==> src/rtl/ifid_queue.sv <==
// ifid_queue: IF/ID circular queue with halt capture, flush and a registered head.
// The head outputs come from storage only, so a push reaches the ID stage one cycle later.
module ifid_queue #(
   parameter int                 INSTR_W    = 16,
   parameter int                 PC_W       = 16,
   parameter int                 DEPTH      = 2,
   parameter logic [INSTR_W-1:0] NOP_INSTR  = 16'h0800,
   parameter logic [INSTR_W-1:0] HALT_INSTR = 16'h0000
) (
   input  logic                       clk,
   input  logic                       rst,
   input  logic                       IF_valid,
   input  logic [INSTR_W-1:0]         IF_instr,
   input  logic [PC_W-1:0]            IF_PC_Next,
   input  logic                       IF_err,
   output logic                       IF_ready,
   input  logic                       nHaltSig,
   input  logic                       flush,
   input  logic                       ID_stall,
   output logic                       IFID_valid,
   output logic [INSTR_W-1:0]         IFID_instr,
   output logic [PC_W-1:0]            IFID_PC_Next,
   output logic                       IFID_err,
   output logic [$clog2(DEPTH+1)-1:0] count
);
   localparam int PW = DEPTH > 1 ? $clog2(DEPTH) : 1;
   localparam int CW = $clog2(DEPTH+1);
   typedef enum logic {RUN, HALTED} state_t;
   state_t             r_state, w_next;
   logic [INSTR_W-1:0] r_instr [DEPTH];
   logic [PC_W-1:0]    r_pc [DEPTH];
   logic               r_err [DEPTH];
   logic [PW-1:0]      r_head, r_tail;
   logic [CW-1:0]      r_count;
   logic [PC_W-1:0]    r_last_pc;
   logic               w_push, w_pop, w_halted;

   function automatic logic [PW-1:0] inc(input logic [PW-1:0] p);
      return p == PW'(DEPTH-1) ? '0 : p + 1'b1;
   endfunction

   always_ff @(posedge clk)
      if (rst) r_state <= RUN;
      else r_state <= w_next;

   always_comb w_next = (r_state == RUN && w_push && nHaltSig) ? HALTED : r_state;

   always_comb w_halted = r_state == HALTED;

   assign count        = r_count;
   assign IFID_valid   = r_count != '0;
   assign IFID_instr   = IFID_valid ? r_instr[r_head] : NOP_INSTR;
   assign IFID_PC_Next = IFID_valid ? r_pc[r_head] : r_last_pc;
   assign IFID_err     = IFID_valid & r_err[r_head];
   assign w_pop        = IFID_valid & ~ID_stall;
   assign IF_ready     = ~w_halted & ~flush & ((r_count < CW'(DEPTH)) | w_pop);
   assign w_push       = IF_valid & IF_ready;

   always_ff @(posedge clk)
      if (w_push) begin
         r_instr[r_tail] <= nHaltSig ? HALT_INSTR : IF_instr;
         r_pc[r_tail]    <= IF_PC_Next;
         r_err[r_tail]   <= IF_err;
      end

   // r_last_pc tracks the head PC so an empty queue keeps showing the last one
   always_ff @(posedge clk)
      if (rst) begin
         r_head    <= '0;
         r_tail    <= '0;
         r_count   <= '0;
         r_last_pc <= '0;
      end else begin
         if (IFID_valid) r_last_pc <= r_pc[r_head];
         if (flush) begin
            r_head  <= '0;
            r_tail  <= '0;
            r_count <= '0;
         end else begin
            if (w_push) r_tail <= inc(r_tail);
            if (w_pop) r_head <= inc(r_head);
            r_count <= r_count + CW'(w_push) - CW'(w_pop);
         end
      end
endmodule

==> config.mk <==
export PLATFORM = ihp-sg13g2
export DESIGN_NAME = ifid_queue
export DESIGN_NICKNAME = d
export VERILOG_FILES = /design/src/rtl/ifid_queue.sv
export SDC_FILE = /design/constraint.sdc
export NUM_CORES = 1
export LEC_CHECK = 0
export BUFFER_PORTS_ARGS = -buffer_cell sg13g2_buf_4
export CAP_MARGIN = 20
export CORE_MARGIN = 20
export CORE_UTILIZATION = 55
export CTS_CLUSTER_SIZE = 7
export DETAILED_ROUTE_END_ITERATION = 8
export PLACE_DENSITY_LB_ADDON = 0.15
export RECOVER_POWER = 25
export SLEW_MARGIN = 0
export SYNTH_ARGS = -nofsm -noshare
export SYNTH_HDL_FRONTEND = slang
export SYNTH_SLANG_ARGS = --single-unit
==> constraint.sdc <==
create_clock -name clk -period 1.6 [get_ports clk]
set_clock_uncertainty 0.15 [all_clocks]
set_input_delay 0.32 -clock clk [delete_from_list [all_inputs] [get_ports clk]]
set_output_delay 0.32 -clock clk [all_outputs]
set_load 0.05 [all_outputs]
==> flow_summary.toml, run 1 <==
[outcome]
outcome = "finished, violations left"
violations = "max-fanout violations"

[sta]
grt_setup_unrepaired = "yes"
setup_ws_ns = 0.0115
setup_tns_ns = 0
clock.fmax_mhz = 630
finalSetupViolCount = 0
hold_viol = 0
slew_violations = 0
min_period_ns = 1.59
relSlewSlack_pct = 89.3
drv_fanout = 1
period_share_pct = 99.3
tightestPinTransition_ns = 0.268

[yosys]
avgSynthCellArea_um2 = 20.5
syn_inst = 357
synthFlopType = "dfrbpq_1"
synth_area_leaders = "dfrbpq_1 59%, mux2_1 17%, nand2_1 5.2%, o21ai_1 4.2%, nand2b_1 4.1%"
synth.distinct_cells = 24
yosys_warnings = 1
synth_common_cells = "88 x dfrbpq_1, 67 x mux2_1, 52 x nand2_1"
yosys.cell_count.top_type = "dfrbpq_1"
yosysTopAreaCell = "dfrbpq_1"
synth_top_cell_area_share_pct = 58.9
ys_seq_elements = 88
ys_seq_area_share_pct = 58.9
synth_area_um2 = 7320

[place]
dpl_worst_slack_ns = 0.135
gp_congestion = 0.513
portBuffers = 75
postPlaceCellArea_um2 = 9110
place_hpwl_um = 10000

[routing]
vias_per_cell = 5.23
drt-wirelength-per-cell_um = 23.0
post-route-drc-count = 0
dr.pass1.iters = 4
dr_total_vias = 3047
dr.first_iter.drc_count = 161
drtAntennaViolNets = 0
postRouteWirelength_um = 13400

[hold_path]
hold_class = "input pin to flip-flop"

[cells_and_area]
drive_gt1_share_pct = 22.1
syn2layout_area_growth_pct = 40.3
design_area_um2 = 10300
num_antenna_cells = 0
final_core_util_pct = 81.4
layout.nets = 616

[floorplan]
taps = 0
die_w_um = 155
start_util_pct = 58.0
die_h_um = 155
pin_count = 76
core-area_um2 = 12600
die-area_um2 = 24100
std_cell_rows = 29

[cts]
cts.sinks = 88
cts_tree = "built"
cts_htree_levels = 4
cts_root_buf = "buf_4"
cts_buffers = 17
path_clk_slew_ns = 0.03
cts_max_path_buffers = 2
clk_latency_ns = 0.33

[global_routing]
grt_max_degree = 17
grt_pass1_vias = 3124
overflow = 0
grt.total_usage_pct = 7.54
grt_pass1_wl_um = 20300
antenna_found_initial = 0

[worst_setup_path]
crit_buf_inv = 3
crit_type = "flip-flop to primary output"
worstPathArrival_ns = 1.12
cp_cell_sequence = "buf_8, buf_16, mux2_1, mux2_1, buf_8"
cp_top_family = "multiplexers"
startpoint_type = "flip-flop"
cpPeakStageDelay_ns = 0.21
required_ns = 1.13
crit_path_max_fanout = 8
timing.critical_path.to_type = "primary output"
cp_slowest_cell = "dfrbpq_2"

[power_and_ir_drop]
power_mw = 5.34
p_seq_share_pct = 64.7
p_leak_nw = 242
netSwitchingPower_uw = 899
p_int_mw = 4.44
pwr-share-comb_pct = 10.6
sw_frac_of_total_pct = 16.8
peakVddDrop_mv = 6.66
power.density_nw_per_um2 = 519
pwr-share-clk_pct = 24.7

[run]
maxCapViolations = 0
## power by group through the flow
stage	registers, mW	logic [mW]	clock network (mW)
floorplan	3.45	0.351	0
global placement	3.47	0.482	0
detailed placement	3.48	0.496	0
CTS	3.45	0.536	1.34
global route	3.47	0.612	1.43
finish	3.45	0.565	1.32
## sequential cells by signal, summed over array words and instances, names as in the netlist, named ones only
signal	count
r_tail	1
r_state	1
r_instr	32
r_err	2
count	2
r_pc	32
r_head	1
r_last_pc	16
## final timing paths
path	from	end	slack, ns	cells past startpoint
worst max-delay path	flip-flop	IFID_PC_Next[14]	0.01	5
worst min-delay path	IF_instr[3]	r_instr[1][3]	0.03	3
worst max register to register	count[1]	r_instr[0][6]	0.17	8
worst min register to register	r_instr[0][13]	r_instr[0][13]	0.13	2
## what timing repair did
action / in CTS / in global routing
gates resized for setup: 44 / 31
pin swaps: 1 / 10
endpoints found under the hold margin: 0 / 3
endpoints found under the setup margin: 32 / 32
cloned: 0 / 0
setup buffers: 14 / 8
hold buffers: 0 / 2
## area by class of cell
| class | count | area [um^2] |
|---|---|---|
| flip-flops and latches | 88 | 4310 |
| multi-input cells | 241 | 2800 |
| fillers | 451 | 2350 |
| repair buffers | 137 | 2060 |
| tie cells | 88 | 639 |
| clock buffers | 17 | 392 |
| clock inverters | 8 | 43.5 |
| inverters | 4 | 27.2 |
## worst reg2reg max path: cells and delay by family (launching register included)
kind / cells / stage delay, ns
buffers and inverters: 4 / 0.65
AOI/OAI and AO/OA: 1 / 0.05
and+or+nand+nor: 3 / 0.26
DFF: 1 / 0.19
## metrics by stage
step	hold slack (ns)	std cells
4_1_cts	0.00231	573
6_report	0.0287	583
2_1_floorplan	0.113	444
3_5_place_dp	0.126	534
5_1_grt	0.00186	583
3_3_place_gp	0.122	534
## per-layer routing
layer   vias to the layer above  routed length [um]  GRT usage, %
Metal1                     1637                   -             -
Metal2                     1360                7940          20.8
Metal5                        -                   0             0
Metal3                       50                5180          10.6
Metal4                        0                 266             0
## cells by family after synthesis
logic type / share of synthesized area [%]
flops: 58.9
compound gates: 7.23
xor+xnor: 0.198
buf+inv: 3.91
mux: 16.6
other cells: 0.0991
simple gates: 13.1
## cells in the final DEF, fill, tap and decap left out, drive strengths merged
cell type      n
and3           1
nand3          2
nor2b         16
mux2          67
and2           2
tiehi         88
nand4          2
or2            1
nand2b        33
dfrbpq        88
nand3b         1
a21oi         23
buf          152
nand2         52
o21ai         34
nor2           5
a21o           1
inv           12
dlygate4sd3    2
xnor2          1
Note: power is estimated with default switching activity, not from simulation.
==> inputs of run 2 (changes only) <==
==> constraint.sdc (replaced) <==
create_clock -name clk -period 1.8 [get_ports clk]
set_clock_uncertainty 0.15 [all_clocks]
set_input_delay 0.36 -clock clk [delete_from_list [all_inputs] [get_ports clk]]
set_output_delay 0.36 -clock clk [all_outputs]
set_load 0.05 [all_outputs]
==> run 2 against run 1 <==
Critical path depth fell by 1. Clock power down 11%. Clock-buffer cell count is the same. First-iteration DRC count down 35%. Design area shrank 7.3%. Die area is the same. The run still ends with max-fanout violations unresolved. Sequential share of layout area increased by 3.3 points. Sequential power decreased by 11%. Global-route usage rose by 0.18 points. Via count shrank 4.4%.
==> flow_summary.toml, run 2 (synthesized netlist as in run 1, its figures left out) <==
[floorplan]
die_w_um = 155
die-area_um2 = 24100
pin_count = 76
die_h_um = 155
taps = 0
std_cell_rows = 29
start_util_pct = 58.0
core-area_um2 = 12600

[worst_setup_path]
required_ns = 1.29
crit_type = "flip-flop to primary output"
startpoint_type = "flip-flop"
timing.critical_path.to_type = "primary output"
worstPathArrival_ns = 1.20
crit_top_cell = "mux2_1"
cpPeakStageDelay_ns = 0.25
crit_path_max_fanout = 8
cp_top_family = "multiplexers"
cp_slowest_cell = "dfrbpq_2"
crit_buf_inv = 2
cp_cell_sequence = "buf_2, mux2_1, mux2_1, buf_4"

[routing]
drtAntennaViolNets = 0
dr.first_iter.drc_count = 104
dr_total_vias = 2913
vias_per_cell = 5.22
dr.pass1.iters = 4
drt-wirelength-per-cell_um = 23.1
post-route-drc-count = 0
postRouteWirelength_um = 12900

[cells_and_area]
top_regs = "r_instr x32, r_pc x32, r_last_pc x16"
drive_gt1_share_pct = 19.4
layout.nets = 591
design_area_um2 = 9520
layout_common_cells = "88 x tiehi, 85 x dfrbpq_1, 75 x buf_4, 67 x mux2_1, 52 x nand2_1"
fill_cells = 528
final_common_cell = "tiehi"
num_antenna_cells = 0
layout.cells.non_filler = 558
multi_input_area_um2 = 2720
regArea_um2 = 4320
syn2layout_area_growth_pct = 30.0

[power_and_ir_drop]
power.density_nw_per_um2 = 492
power_mw = 4.68
p_leak_nw = 263
peakVddDrop_mv = 8.89

[place]
place_hpwl_um = 10300
placed_cells = 532
dpl_worst_slack_ns = 0.236
portBuffers = 75
gp_congestion = 0.515
postPlaceCellArea_um2 = 9050

[cts]
cts_tree = "built"
cts_root_buf = "buf_4"
clk_latency_ns = 0.34
cts_buffers = 17
cts_max_path_buffers = 2
path_clk_slew_ns = 0.03
hold_buffers = 0
cts_htree_levels = 4
cts.sinks = 88

[sta]
grt_setup_unrepaired = "yes"
finalSetupViolCount = 0
tightestPinTransition_ns = 0.222
hold_ws_ns = 0.0452
min_period_ns = 1.71
period_share_pct = 94.9
clock.fmax_mhz = 586
setup_ws_ns = 0.0926
drv_fanout = 1
slew_violations = 0
hold_viol = 0
relSlewSlack_pct = 91.1

[global_routing]
grt_pass1_wl_um = 20600
overflow = 0
antenna_found_initial = 0
grt_pass1_vias = 3138
grt.total_usage_pct = 7.71
grt_max_degree = 17

[run]
maxCapViolations = 0

[hold_path]
hold_class = "input pin to flip-flop"

[outcome]
violations = "max-fanout violations"
outcome = "finished, violations left"
run 2: cell types whose count changed in the layout (fill, tap and decap cells not counted), moves of 7 or more:
cell,before,now
buf_1,44,27
buf_2,3,10
a21oi_1,10,22
buf_4,49,75
buf_8,54,17
a21oi_2,13,1
run 2: path summary, 6_finish.rpt:
kind / start / endpoint / slack, ns / cells past startpoint
max: flip-flop / IFID_PC_Next[14] / 0.09 / 4
max reg2reg: r_state / r_pc[0][12] / 0.39 / 5
min reg2reg: r_instr[0][4] / r_instr[0][4] / 0.13 / 2
min: rst / r_last_pc[13] / 0.05 / 2
run 2: timing repair:
action | 4_1_cts | 5_1_grt
setup buffers | 1 | 0
endpoints found under the setup margin | 29 | 29
resized for setup | 6 | 8
pin swaps | 1 | 0
run 2: report_power, final:
| group | internal (mW) | total, mW | switching [mW] |
|---|---|---|---|
| logic | 0.240 | 0.447 | 0.207 |
| registers | 2.98 | 3.07 | 0.0850 |
| clock network | 0.684 | 1.17 | 0.488 |
| total | 3.90 | 4.68 | 0.780 |
run 2: worst reg2reg max path, stage by stage (launching register included):
cell and delay (ns):
dfrbpq_1 0.18, nor2_1 0.19, nand4_1 0.21, buf_1 0.18
buf_1 0.20, mux2_1 0.17
run 2: metrics by stage:
stage / utilization, % / setup TNS, ns
after global routing: 75.4 / -0.0112
after CTS: 75.2 / 0
after global placement: 71.6 / 0
final: 75.4 / 0
after floorplan: - / 0
after detailed placement: 71.6 / 0
run 2: final cells by class:
| cell class | count | area share, % |
|---|---|---|
| clock buffers | 17 | 4.12 |
| clock inverters | 8 | 0.457 |
| inverters | 4 | 0.286 |
| multi-input cells | 241 | 28.6 |
| flip-flops and latches | 88 | 45.3 |
| tie cells | 88 | 6.71 |
| repair buffers | 112 | 14.5 |
run 2: routing by layer:
| metal | part of all wire, % | vias to the layer above | routed length, um | GRT usage, % |
|---|---|---|---|---|
| Metal1 | - | 1586 | - | - |
| Metal2 | 57 | 1278 | 7380 | 20.6 |
| Metal3 | 41 | 49 | 5320 | 11.4 |
| Metal4 | 1.5 | 0 | 190 | 0 |
| Metal5 | 0 | - | 0 | 0 |
==> inputs of run 3 (changes only) <==
--- a/config.mk
+++ b/config.mk
@@ -11,6 +11,7 @@
 export CORE_UTILIZATION = 55
 export CTS_CLUSTER_SIZE = 7
 export DETAILED_ROUTE_END_ITERATION = 8
+export GPL_TIMING_DRIVEN = 0
 export PLACE_DENSITY_LB_ADDON = 0.15
 export RECOVER_POWER = 25
 export SLEW_MARGIN = 0
==> run 3 against run 2 <==
The flow finishes with violations (max-fanout violations, negative setup slack). Largest cell class unchanged. Register-to-register slack got worse by 0.41 ns. Combinational power rose by 12%. Critical path depth rose by 15. Sequential share of layout area fell by 3.3 points.
==> flow_summary.toml, run 3 (synthesized netlist as in run 1, its figures left out) <==
[routing]
dr.first_iter.drc_count = 140
dr_total_vias = 3105
drtAntennaViolNets = 0
post-route-drc-count = 0
vias_per_cell = 5.27
postRouteWirelength_um = 14800
dr.pass1.iters = 4
drt-wirelength-per-cell_um = 25.2

[global_routing]
grt_max_degree = 17
metal3_usage_pct = 12.1
overflow = 0
grt_pass1_vias = 3274
metal2_usage_pct = 22.2
antenna_found_initial = 0
grt_pass1_wl_um = 22200
busiest_layer = "Metal2"
gr-usage-metal4_pct = 0
grt.total_usage_pct = 8.28

[floorplan]
die_w_um = 155
core-area_um2 = 12600
die_h_um = 155
std_cell_rows = 29
die-area_um2 = 24100
pin_count = 76
start_util_pct = 58.0
taps = 0

[cells_and_area]
design_area_um2 = 10300
syn2layout_area_growth_pct = 40.2
num_antenna_cells = 0
layout.nets = 622
fill_cells = 444
multi_input_area_um2 = 2790
drive_gt1_share_pct = 23.4
top_regs = "r_instr x32, r_pc x32, r_last_pc x16"
regArea_um2 = 4320
final_common_cell = "tiehi"
layout_common_cells = "88 x tiehi, 85 x dfrbpq_1, 67 x mux2_1, 62 x buf_4, 52 x nand2_1"

[power_and_ir_drop]
power.density_nw_per_um2 = 461
p_leak_nw = 244
power_mw = 4.74
peakVddDrop_mv = 5.05

[sta]
setup_ws_ns = -0.0200
slew_violations = 0
hold_viol = 0
grt_setup_unrepaired = "yes"
tightestPinTransition_ns = 0.284
hold_ws_ns = 0.0647
relSlewSlack_pct = 88.7
period_share_pct = 101
finalSetupViolCount = 1
drv_fanout = 1
min_period_ns = 1.82
clock.fmax_mhz = 549
setup_tns_ns = -0.0200

[worst_setup_path]
worstPathArrival_ns = 1.88
crit_type = "flip-flop to flip-flop"
crit_buf_inv = 15
cp_cell_sequence = "nor2_2, buf_1, buf_1, buf_1, buf_1, buf_1, buf_1, buf_1, buf_1, buf_1, buf_1, buf_1, buf_1, buf_1, buf_1, buf_1, nor2_1, xnor2_1, nor2_1"
required_ns = 1.86
startpoint_type = "flip-flop"
crit_path_max_fanout = 2
cpPeakStageDelay_ns = 0.19
cp_top_family = "buffers and inverters"
cp_slowest_cell = "dfrbpq_2"
crit_top_cell = "buf_1"
timing.critical_path.to_type = "flip-flop"

[cts]
cts_tree = "built"
path_clk_slew_ns = 0.04
cts_htree_levels = 4
clk_latency_ns = 0.33
cts.sinks = 88
cts_root_buf = "buf_4"
cts_buffers = 17
cts_max_path_buffers = 2

[run]
maxCapViolations = 0

[place]
place_hpwl_um = 11000
gp_congestion = 0.513
portBuffers = 74
postPlaceCellArea_um2 = 9190
dpl_worst_slack_ns = -0.273

[hold_path]
hold_class = "input pin to flip-flop"

[outcome]
outcome = "finished, violations left"
violations = "max-fanout violations, negative setup slack"
## run 3: cell count changes in the layout (fill, tap and decap cells not counted)
cell	delta
buf_4	-13
buf_8	+26
a21oi_2	+13
a21oi_1	-13
buf_1	+14
buf_2	+1
buf_16	+3
## run 3: through the flow
step                      utilization, %  cells
after CTS                           78.8    571
after global routing                81.3    589
final                               81.3    589
after detailed placement            72.8    540
after floorplan                        -    444
after global placement              71.5    518
## run 3: timing repair
action / in CTS / in global routing
setup buffers: 7 / 18
gates resized for setup: 49 / 19
pin swaps: 1 / 2
cloned: 0 / 0
hold buffers: 0 / 0
endpoints found under the setup margin: 39 / 22
## run 3: routing by layer
| layer | up-vias | routed length, um | part of all wire (%) |
|---|---|---|---|
| Metal3 | 49 | 5950 | 40 |
| Metal4 | 0 | 244 | 1.6 |
| Metal1 | 1659 | - | - |
| Metal5 | - | 0 | 0 |
| Metal2 | 1397 | 8630 | 58 |
## run 3: worst paths after layout
| kind | from | to | slack, ns | cells after the start |
|---|---|---|---|---|
| hold reg to reg | r_instr[0][3] | r_instr[0][3] | 0.13 | 2 |
| setup reg to reg | count[1] | r_head | -0.02 | 19 |
| hold / removal | IF_instr[7] | r_instr[0][7] | 0.06 | 3 |
| setup / recovery | count[1] | r_head | -0.02 | 19 |
## run 3: area by class of cell
class	count	share of cell area (%)
Sequential cell	88	42.1
Multi-Input combinational cell	241	27.2
Timing Repair Buffer	121	17.3
Tie cell	88	6.22
Clock buffer	17	3.82
Buffer	22	2.69
Clock inverter	8	0.424
Inverter	4	0.265
## run 3: tightest hold or removal path: stages
cell      delay [ns]
buf_4           0.06
nand2b_1        0.05
o21ai_1         0.05
## run 3: where the power goes
part / total [mW] / internal, mW / switching (mW)
sequential: 3.06 / 2.98 / 0.0837
clock: 1.17 / 0.683 / 0.489
combinational: 0.499 / 0.270 / 0.229
